==> src/rtl/sensor_scanner_pkg.sv <==
// sensor_scanner_pkg
//   Shared definitions for the sensor scanner: FSM state encoding, the number of
//   samples taken per channel and the majority-of-3 glitch filter.
package sensor_scanner_pkg;

  typedef enum logic [1:0] {
    IDLE,
    SETTLE,
    SAMPLE,
    DONE
  } state_t;

  localparam int SAMPLES_PER_CH = 3;

  function automatic logic majority3(input logic a, input logic b, input logic c);
    return (a & b) | (a & c) | (b & c);
  endfunction

endpackage

==> src/rtl/sensor_scanner_if.sv <==
// sensor_scanner_if
//   Bundles the scanner's control, sense and result signals.
//   enable      scan request level (high = scan continuously)
//   sensor_in   shared sense line, already synchronous to clk
//   sensor_sel  one-hot channel select, zero when idle
//   sensors     last completed scan, bit i = channel i
//   scan_done   one-cycle pulse when sensors is updated
//   busy        high while a scan is in progress
//   modport master: the scanner itself; modport slave: the surrounding system.
interface sensor_scanner_if #(
  parameter int NUM_SENSORS = 4
);

  logic                   enable;
  logic                   sensor_in;
  logic [NUM_SENSORS-1:0] sensor_sel;
  logic [NUM_SENSORS-1:0] sensors;
  logic                   scan_done;
  logic                   busy;

  modport master (
    input  enable,
    input  sensor_in,
    output sensor_sel,
    output sensors,
    output scan_done,
    output busy
  );

  modport slave (
    output enable,
    output sensor_in,
    input  sensor_sel,
    input  sensors,
    input  scan_done,
    input  busy
  );

endinterface

==> src/rtl/sensor_scanner_flex_counter.sv <==
// flex_counter
//   Free-running cycle counter that wraps to zero at a run-time selectable
//   rollover value.
//   clk, n_rst      clock and asynchronous active-low reset
//   clear           synchronous return to zero (wins over counting)
//   count_enable    advance the count this cycle
//   rollover_val    terminal count
//   rollover_flag   high while counting and the count sits at the terminal value
module flex_counter #(
  parameter int WIDTH = 2
) (
  input  logic             clk,
  input  logic             n_rst,
  input  logic             clear,
  input  logic             count_enable,
  input  logic [WIDTH-1:0] rollover_val,
  output logic             rollover_flag
);

  logic [WIDTH-1:0] count;

  always_ff @(posedge clk or negedge n_rst) begin
    if (!n_rst) begin
      count <= '0;
    end else if (clear) begin
      count <= '0;
    end else if (count_enable) begin
      if (count == rollover_val) begin
        count <= '0;
      end else begin
        count <= count + 1'b1;
      end
    end
  end

  assign rollover_flag = count_enable && (count == rollover_val);

endmodule

==> src/rtl/sensor_scanner.sv <==
// sensor_scanner
//   Polls NUM_SENSORS channels over one shared sense line. Each channel is
//   selected, allowed to settle for SETTLE_CYCLES, then sampled three times; the
//   majority of the three samples becomes that channel's bit. A complete scan is
//   published on sensors together with a one-cycle scan_done pulse.
//   clk     system clock
//   n_rst   asynchronous active-low reset
//   bus     sensor_scanner_if master modport (enable, sensor_in, sensor_sel,
//           sensors, scan_done, busy)
module sensor_scanner
  import sensor_scanner_pkg::*;
#(
  parameter int NUM_SENSORS   = 4,
  parameter int SETTLE_CYCLES = 2
) (
  input  logic                clk,
  input  logic                n_rst,
  sensor_scanner_if.master    bus
);

  localparam int CHW     = (NUM_SENSORS > 1) ? $clog2(NUM_SENSORS) : 1;
  localparam int CNT_MAX = (SETTLE_CYCLES > SAMPLES_PER_CH) ? SETTLE_CYCLES : SAMPLES_PER_CH;
  localparam int CW      = $clog2(CNT_MAX);

  state_t                 state;
  logic [CHW-1:0]         ch;
  logic [1:0]             hist;
  logic [NUM_SENSORS-1:0] shadow;
  logic [NUM_SENSORS-1:0] shadow_next;
  logic [CW-1:0]          cnt_limit;
  logic                   cnt_wrap;
  logic                   cnt_run;
  logic                   new_bit;
  logic                   last_ch;

  // One counter serves both phases; its terminal value follows the state.
  assign cnt_run   = (state == SETTLE) || (state == SAMPLE);
  assign cnt_limit = (state == SAMPLE) ? CW'(SAMPLES_PER_CH - 1) : CW'(SETTLE_CYCLES - 1);

  flex_counter #(
    .WIDTH(CW)
  ) u_cycle_cnt (
    .clk           (clk),
    .n_rst         (n_rst),
    .clear         (!bus.enable),
    .count_enable  (cnt_run),
    .rollover_val  (cnt_limit),
    .rollover_flag (cnt_wrap)
  );

  // The third sample is taken straight from the line so the filtered bit is
  // ready in the same cycle as the last sample.
  assign new_bit = majority3(hist[1], hist[0], bus.sensor_in);
  assign last_ch = (ch == CHW'(NUM_SENSORS - 1));

  always_comb begin
    shadow_next     = shadow;
    shadow_next[ch] = new_bit;
  end

  always_ff @(posedge clk or negedge n_rst) begin
    if (!n_rst) begin
      state          <= IDLE;
      ch             <= '0;
      hist           <= '0;
      shadow         <= '0;
      bus.sensor_sel <= '0;
      bus.sensors    <= '0;
      bus.scan_done  <= 1'b0;
      bus.busy       <= 1'b0;
    end else begin
      bus.scan_done <= 1'b0;
      unique case (state)
        IDLE: begin
          if (bus.enable) begin
            state          <= SETTLE;
            ch             <= '0;
            bus.sensor_sel <= NUM_SENSORS'(1);
            bus.busy       <= 1'b1;
          end
        end

        SETTLE: begin
          if (!bus.enable) begin
            state          <= IDLE;
            ch             <= '0;
            shadow         <= '0;
            bus.sensor_sel <= '0;
            bus.busy       <= 1'b0;
          end else if (cnt_wrap) begin
            state <= SAMPLE;
          end
        end

        SAMPLE: begin
          if (!bus.enable) begin
            state          <= IDLE;
            ch             <= '0;
            shadow         <= '0;
            bus.sensor_sel <= '0;
            bus.busy       <= 1'b0;
          end else begin
            hist <= {hist[0], bus.sensor_in};
            if (cnt_wrap) begin
              shadow <= shadow_next;
              if (last_ch) begin
                // Publish the whole vector at once, including the bit just filtered.
                state          <= DONE;
                bus.sensors    <= shadow_next;
                bus.scan_done  <= 1'b1;
                bus.sensor_sel <= '0;
              end else begin
                state          <= SETTLE;
                ch             <= ch + 1'b1;
                bus.sensor_sel <= bus.sensor_sel << 1;
              end
            end
          end
        end

        DONE: begin
          if (bus.enable) begin
            state          <= SETTLE;
            ch             <= '0;
            bus.sensor_sel <= NUM_SENSORS'(1);
          end else begin
            state    <= IDLE;
            bus.busy <= 1'b0;
          end
        end

        default: begin
          state <= IDLE;
        end
      endcase
    end
  end

endmodule

==> src/flat_wrapper.sv <==
// flat-port wrapper written by rule: the top's interface ports become plain ports
module sensor_scanner_flat import sensor_scanner_pkg::*;
#(
  parameter int NUM_SENSORS   = 4,
  parameter int SETTLE_CYCLES = 2
)
  (clk, n_rst, bus_enable, bus_sensor_in, bus_sensor_sel, bus_sensors, bus_scan_done, bus_busy);
  sensor_scanner_if #(.NUM_SENSORS(NUM_SENSORS)) bus_i ();
  input  logic clk;
  input  logic n_rst;
  input wire logic [$bits(bus_i.enable)-1:0] bus_enable;
  input wire logic [$bits(bus_i.sensor_in)-1:0] bus_sensor_in;
  output wire logic [$bits(bus_i.sensor_sel)-1:0] bus_sensor_sel;
  output wire logic [$bits(bus_i.sensors)-1:0] bus_sensors;
  output wire logic [$bits(bus_i.scan_done)-1:0] bus_scan_done;
  output wire logic [$bits(bus_i.busy)-1:0] bus_busy;
  assign bus_i.enable = bus_enable;
  assign bus_i.sensor_in = bus_sensor_in;
  assign bus_sensor_sel = bus_i.sensor_sel;
  assign bus_sensors = bus_i.sensors;
  assign bus_scan_done = bus_i.scan_done;
  assign bus_busy = bus_i.busy;
  sensor_scanner #(.NUM_SENSORS(NUM_SENSORS), .SETTLE_CYCLES(SETTLE_CYCLES)) u_core (.clk(clk), .n_rst(n_rst), .bus(bus_i));
endmodule
==> config.mk <==
export PLATFORM = ihp-sg13g2
export DESIGN_NAME = sensor_scanner_flat
export DESIGN_NICKNAME = d
export VERILOG_FILES = /design/src/rtl/sensor_scanner_pkg.sv /design/src/rtl/sensor_scanner_if.sv /design/src/rtl/sensor_scanner_flex_counter.sv /design/src/rtl/sensor_scanner.sv /design/src/flat_wrapper.sv
export SDC_FILE = /design/constraint.sdc
export NUM_CORES = 1
export LEC_CHECK = 0
export BUFFER_PORTS_ARGS = -buffer_cell sg13g2_buf_1
export CORE_AREA = 24 24 87 90
export CTS_BUF_LIST = sg13g2_buf_8
export DETAILED_ROUTE_END_ITERATION = 10
export DIE_AREA = 0 0 111 114
export PLACE_DENSITY_LB_ADDON = 0.12
export RECOVER_POWER = 25
export SYNTH_ARGS = -nofsm -noshare
export SYNTH_HDL_FRONTEND = slang
export SYNTH_HIERARCHICAL = 1
export SYNTH_SLANG_ARGS = --single-unit
==> constraint.sdc <==
create_clock -name clk -period 2.3 [get_ports clk]
set_input_delay 0.115 -clock clk [delete_from_list [all_inputs] [get_ports clk]]
set_output_delay 0.115 -clock clk [all_outputs]
set_load 0.03 [all_outputs]
==> results.md, run 1 <==
* CP endpoint kind: flop
* Hold-fix buffers, CTS at 0
* Initial core utilization at 48.9%
* Slew @ Worst Pin at 0.282 ns
* I/O pins at 14
* Initial detailed-routing violation count at 73
* Most used DFF post-synth: dfrbpq_1
* Power Density at 417 nW/um^2
* CTS tree: done
* Die extent in x at 111 um
* Via count at 750
* Initial antenna violation count at 0
* Critical path required time at 2.33 ns
* Worst setup SP type: flop
* Post-cts sizing count at 0
* Metal4 usage at 0%
* GP Congestion at 0.487
* Yosys cell types at 28
* Largest buffer count on any clock path at 2
* # clock sinks at 21
* Area Growth Syn to Fin at 11.8%
* Leakage at 118 nW
* Share of the synthesized area in the top cell type at 55.3%
* Routed WL at 2850 um
* Arrival @ worst endpoint at 1.63 ns
* ANT cells at 0
* Area of the multi-input gates at 758 um^2
* Mean Syn Cell Area at 19.2 um^2
* Mapped cell area at 1860 um^2
* Tcrit/Tclk final at 69.9%
* WL per Instance at 23.8 um
* Synth top cells by count: dfrbpq_1, nor2_1, o21ai_1, mux2_1, nand2b_1
* FP Rows at 16
* Synth Register Bits at 21
* Well-tap cell count at 0
* GR peak layer: Metal2
* Worst Skew at 0.00314 ns
* Clock insertion delay at the later pin of the skew report at 0.14 ns
* Router iterations before antenna repair at 4
* Reg2Reg Launch Point: u_core/state[1]
* PortBufs at 13
* Root Buffer: buf_8
* Storage element area at 1030 um^2
* Status: completed
* Most common cell in the netlist: dfrbpq_1
* RSZ-0062 raised after global routing: no
* Top cells by area, synth: dfrbpq_1, mux2_1, o21ai_1
* Mapped Nets at 101
* GRT Metal3 Usage at 5.77%
* CTS clk-pin slew, worst paths at 0.03 ns
* Global-route wire length before repair at 4770 um
* Peak supply drop at 1.94 mV
* Max-fanout violation count at 0
* Total CTS buffers at 5
* Die height at 114 um
* Total track usage at 3.57%
* Relative slew slack at 88.8%
* Vias in the first global route at 750
* Peak Freq at 622 MHz
* Final Hold Viols at 0
* Synth area leader: dfrbpq_1
* WS Path Type: reg -> reg
* Crit-path max FO at 8
* CP Launch Point: u_core/state[1]
* Filler cells at 213
* Post-route ant nets at 0
* Gate count of the mapped netlist at 97
* Drt drc at 0
* Die area at 12700 um^2
* Nets at 123
* Global routing Metal2 resource utilization at 8.95%
* Max Slew Vio Count at 0
* Yosys warnings at 5
* # H-tree levels at 2
* Setup TNS at 0 ns
* Global route overflow at 0
* Fin cells at 120
* Hold Path Class: in -> reg
* Hold path startpoint: bus_enable
* Sequential area share after synthesis at 55.3%
* Placed Cells at 112
* Postcts setup bufs at 0
* Core area at 3800 um^2
* Final setup violation count at 0
* DP HPWL at 2150 um
* Pin count of the biggest net entering global routing at 9
* Tmin final at 1.61 ns
* Share of cells above drive strength 1 at 10.0%
* Via/cell ratio at 6.25
* Max cap viols at 0
metal layers:
layer	vias to the layer above	wire length (um)
Metal1	400	-
Metal2	342	1570
Metal3	8	1250
Metal4	0	36
Metal5	-	0
sequential cells by signal, indices dropped and copies added (netlist names):
register / flops
u_core/bus.sensor_sel: 4
u_core/bus.sensors: 4
u_core/shadow: 3
u_core/ch: 2
u_core/hist: 2
u_core/state: 2
u_core/u_cycle_cnt/count: 2
u_core/bus.busy: 1
u_core/bus.scan_done: 1
layout make-up:
cell class                      count  area share, %
Sequential cell                    21           49.5
Inverter                            5           1.31
Clock buffer                        5           5.67
Clock inverter                      3          0.785
Timing Repair Buffer               18           6.28
Multi-Input combinational cell     68           36.5
worst max-delay path, cell delays in order, from the launching register on:
cell and delay [ns]:
dfrbpq_1 0.22, nor2b_1 0.20, buf_1 0.19, inv_1 0.10, xnor2_1 0.11, and3_1 0.10, inv_1 0.08, nand2_2 0.06
a22oi_1 0.22, mux2_1 0.21
final timing paths:
path,endpoint,slack [ns],depth (start not counted)
min,u_core/bus.busy,0.17,3
max reg2reg,u_core/bus.sensor_sel[1],0.69,9
max in group asynchronous,u_core/bus.sensor_sel[2],1.44,3
max,u_core/bus.sensor_sel[1],0.69,9
min reg2reg,u_core/shadow[2],0.29,2
min in group asynchronous,u_core/hist[0],0.34,1
cell families (layout without fill, tap and decap cells):
family | after synthesis | after routing | synth area share (%)
AND/OR/NAND/NOR | 38 | 38 | 19.7
flip-flops | 21 | 21 | 55.3
AO/OA/AOI/OAI | 19 | 19 | 10.7
multiplexers | 8 | 8 | 8.00
buffers and inverters | 8 | 31 | 3.90
XOR/XNOR | 3 | 3 | 2.34
metrics by stage:
| step | cell area, um^2 | util [%] | total power, mW | hold WS, ns | worst slack (ns) |
|---|---|---|---|---|---|
| detailed placement | 1950 | 51.1 | 0.611 | 0.287 | 0.710 |
| global route | 2080 | 54.7 | 0.902 | 0.165 | 0.548 |
| CTS | 2080 | 54.7 | 0.874 | 0.161 | 0.685 |
| global placement | 1950 | 51.1 | 0.611 | 0.281 | 0.775 |
| floorplan | 1860 | - | 0.592 | 0.212 | 0.890 |
| finish | 2080 | 54.7 | 0.867 | 0.166 | 0.692 |
report_power, final:
group          switching [mW]  internal (mW)
Sequential             0.0127          0.525
Combinational          0.0400         0.0302
Clock                  0.0954          0.164
placed cells by master, fill, tap and decap left out:
master	Yosys	final
a21o_1	3	3
mux2_2	2	2
mux2_1	6	6
xor2_1	1	1
nor2_1	7	7
xnor2_1	2	2
nor2b_1	3	3
and2_1	3	3
nand2_1	3	3
inv_1	5	8
buf_8	1	5
and3_1	1	1
o21ai_1	7	7
or4_1	1	1
dfrbpq_1	21	21
nor2_2	2	2
a21oi_1	4	4
nor2b_2	1	1
a221oi_1	2	2
nand3b_1	1	1
or2_1	2	2
nor3_1	3	3
nand2_2	2	2
and4_1	3	3
a22oi_1	3	3
nand2b_1	6	6
buf_1	1	18
(Power assumes the default switching activity.)
==> run 2, diff against run 1 <==
--- a/config.mk
+++ b/config.mk
@@ -5,6 +5,7 @@
 export SDC_FILE = /design/constraint.sdc
 export NUM_CORES = 1
 export LEC_CHECK = 0
+export ABC_AREA = 1
 export BUFFER_PORTS_ARGS = -buffer_cell sg13g2_buf_1
 export CORE_AREA = 24 24 87 90
 export CTS_BUF_LIST = sg13g2_buf_8
==> constraint.sdc (replaced) <==
create_clock -name clk -period 1.6 [get_ports clk]
set_input_delay 0.08 -clock clk [delete_from_list [all_inputs] [get_ports clk]]
set_output_delay 0.08 -clock clk [all_outputs]
set_load 0.03 [all_outputs]
==> run 2 against run 1 <==
Effect of this change: sequential power up 67%; synthesized cell count rose by 53%; count of clock-buffer cells in the layout did not move; critical path depth grew 3; combinational power grew to 6.0 times the previous value; clock skew hardly changed; cell area rose by 9.2%; critical path type unchanged.
==> results.md, run 2 <==
* Status: completed
* Setup TNS at 0 ns (unchanged)
* FP Rows at 16 (unchanged)
* Max cap viols at 0 (unchanged)
* PortBufs at 13 (unchanged)
* Global-route wire length before repair at 5700 um (+20%)
* Postcts setup bufs at 0 (unchanged)
* Cell Int Power at 1.23 mW (+72%)
* Max-fanout violation count at 0 (unchanged)
* CP endpoint kind: flop
* Max Slew Vio Count at 0 (unchanged)
* Net load switching power at 0.455 mW (+210%)
* Pwr Total at 1.69 mW (+95%)
* Design Area, Final at 2270 um^2 (+9.2%)
* WL per Instance at 19.3 um (-19%)
* Clk pwr share at 21.8% (-8.1 points)
* Clock insertion delay at the later pin of the skew report at 0.14 ns (about the same)
* Share of the synthesized area in the top cell type at 50.3% (-5.1 points)
* Pin count of the biggest net entering global routing at 9 (unchanged)
* Reg power frac at 53.2% (-8.8 points)
* Metal2 wire length at 1670 um (+6.4%)
* Setup slack, reg-to-reg at 0.15 ns (-0.54 ns)
* Die extent in x at 111 um (unchanged)
* Root Buffer: buf_8
* Leakage at 104 nW (-11%)
* Top cells by area, synth: dfrbpq_1, nand2_1, nand3_1
* Crit path top cell by count: nand2_1
* Sw frac at 27.0% (+9.9 points)
* Post-route ant nets at 0 (unchanged)
* Commonest non-fill, non-tap cells in the layout: nand2_1, dfrbpq_1, buf_1
* CTS tree: done
* Mapped cell area at 2050 um^2 (+10%)
* Reg2Reg Launch Point: u_core/state[0]
* Critical-path top delay cell: dfrbpq_1
* Hold path startpoint: bus_sensor_in
* Area Growth Syn to Fin at 10.9%
* Critical path required time at 1.62 ns (-0.71 ns)
* Fin cells at 171 (+43%)
* Total CTS buffers at 5 (unchanged)
* Hold path endpoint: u_core/hist[0]
* Synth area leader: dfrbpq_1
* Reg2Reg Depth at 12 (+3)
* Setup ws final at 0.154 ns (-0.539 ns)
* Share of cells above drive strength 1 at 9.36% (-0.64 points)
* Most used DFF post-synth: dfrbpq_1
* Initial core utilization at 53.8% (+4.9 points)
* Vias in the first global route at 998 (+33%)
* Yosys cell types at 19 (-32%)
* WL Metal4 at 86 um (+140%)
* Initial antenna violation count at 0 (unchanged)
* Setup Slack @ Placement at 0.128 ns (-0.582 ns)
* Worst Skew at 0.00314 ns (-0.00000280 ns)
* Mapped Nets at 152 (+50%)
* Hold-critical path depth at 3 (unchanged)
* Via/cell ratio at 5.42 (-13%)
* Most common cell after layout, fill and taps aside: nand2_1
* # H-tree levels at 2 (unchanged)
* Core area at 3800 um^2 (unchanged)
* Tmin final at 1.45 ns (-0.161 ns)
* # clock sinks at 21 (unchanged)
* DR WL Metal3 at 1550 um (+24%)
* CP cell instances: inv_4, nand2_1, inv_1, xnor2_1, nor2b_2, inv_1, nand2_1, nor2_1, nor2_1, nand2_2, nand2_1, nand2_1
* Largest buffer count on any clock path at 2 (unchanged)
* Placed Cells at 163 (+46%)
* Comb pwr share at 25.0% (+17 points)
* Worst setup SP type: flop
* Synth top cells by count: nand2_1, dfrbpq_1, inv_1, nor2_1, nand3_1
* Total track usage at 4.05% (+0.48 points)
* Die height at 114 um (unchanged)
* DP HPWL at 2640 um (+23%)
* Router iterations before antenna repair at 4 (unchanged)
* CTS clk-pin slew, worst paths at 0.03 ns (about the same)
* Nets at 174 (+41%)
* Via count at 927 (+24%)
* Arrival @ worst endpoint at 1.46 ns (-0.17 ns)
* ANT cells at 0 (unchanged)
* Relative slew slack at 90.7% (+1.9 points)
* Sequential area share after synthesis at 50.3% (-5.1 points)
* Slew @ Worst Pin at 0.234 ns (-0.0480 ns)
* Power Density at 744 nW/um^2 (+78%)
* Final hold slack at 0.142 ns (-0.0234 ns)
* Gate count of the mapped netlist at 148 (+53%)
* Largest stage delay, worst path at 0.21 ns (about the same)
* Hold Path Class: in -> reg
* Peak Freq at 691 MHz (+11%)
* Final setup violation count at 0 (unchanged)
* Post-Place Cell Area at 2130 um^2 (+9.6%)
* GP Congestion at 0.477 (-2.0%)
* Global route overflow at 0 (unchanged)
* Synth Register Bits at 21 (unchanged)
* Most common cell in the netlist: nand2_1
* Tcrit/Tclk final at 90.4% (+20 points)
* Yosys warnings at 5 (unchanged)
* Peak supply drop at 6.99 mV (+260%)
* Largest regs: u_core/bus.sensor_sel (4), u_core/bus.sensors (4), u_core/shadow (3)
* Final Hold Viols at 0 (unchanged)
* WS Path Type: reg -> reg
* Routed WL at 3310 um (+16%)
* Crit-path max FO at 7 (-1)
* Terminus of the critical flop-to-flop path: u_core/ch[1]
* Drt drc at 0 (unchanged)
* Die area at 12700 um^2 (unchanged)
* I/O pins at 14 (unchanged)
* Mean Syn Cell Area at 13.8 um^2 (-28%)
* Initial detailed-routing violation count at 87 (+19%)
* Util after Layout at 59.7% (+5.0 points)
* Well-tap cell count at 0 (unchanged)
==> run 2: timing repair <==
action                                  4_1_cts  5_1_grt
endpoints found under the setup margin        0        6
gates resized for setup                       0        1
hold buffers                                  0        0
==> run 2: how the worst max path moves through the flow <==
stage	cells past startpoint	to	slack [ns]	startpoint
floorplan	12	u_core/bus.sensor_sel[1]	0.37	u_core/state[0]
global placement	12	u_core/bus.sensor_sel[2]	0.23	u_core/state[0]
detailed placement	12	u_core/bus.sensor_sel[1]	0.13	u_core/state[0]
CTS	12	u_core/bus.sensor_sel[1]	0.12	u_core/state[0]
global route	12	u_core/bus.sensor_sel[3]	-0.005	u_core/state[0]
finish	12	u_core/ch[1]	0.15	u_core/state[0]
==> run 2: power groups by stage <==
stage          sequential, mW  clock, mW  combinational, mW
3_5_place_dp            0.906          0              0.417
4_1_cts                 0.899      0.377              0.420
2_1_floorplan           0.921          0              0.293
5_1_grt                 0.910      0.398              0.482
3_3_place_gp            0.900          0              0.406
6_report                0.897      0.368              0.423
==> run 2: critical path, delay by kind of cell (launching register included) <==
family | cells | cell delay (ns)
simple gates | 8 | 0.77
buf+inv | 3 | 0.23
flops | 1 | 0.21
xor+xnor | 1 | 0.11
==> run 2: cell families after synthesis <==
| family | after synthesis | share of synthesized area (%) |
|---|---|---|
| simple gates | 98 | 37.6 |
| flops | 21 | 50.3 |
| buf+inv | 18 | 6.74 |
| compound gates | 9 | 3.99 |
| xor+xnor | 2 | 1.42 |
==> run 2: cell type report <==
type / count / area, um^2
inverters: 16 / 99.8
clock buffers: 5 / 118
repair buffers: 17 / 123
multi-input cells: 109 / 884
clock inverters: 3 / 16.3
flip-flops and latches: 21 / 1030
fillers: 218 / 1530
==> run 2: layer usage <==
layer	GRT usage [%]	part of all wire [%]
Metal3	6.45	47
Metal4	0	2.6
Metal5	0	0
Metal2	10.3	51
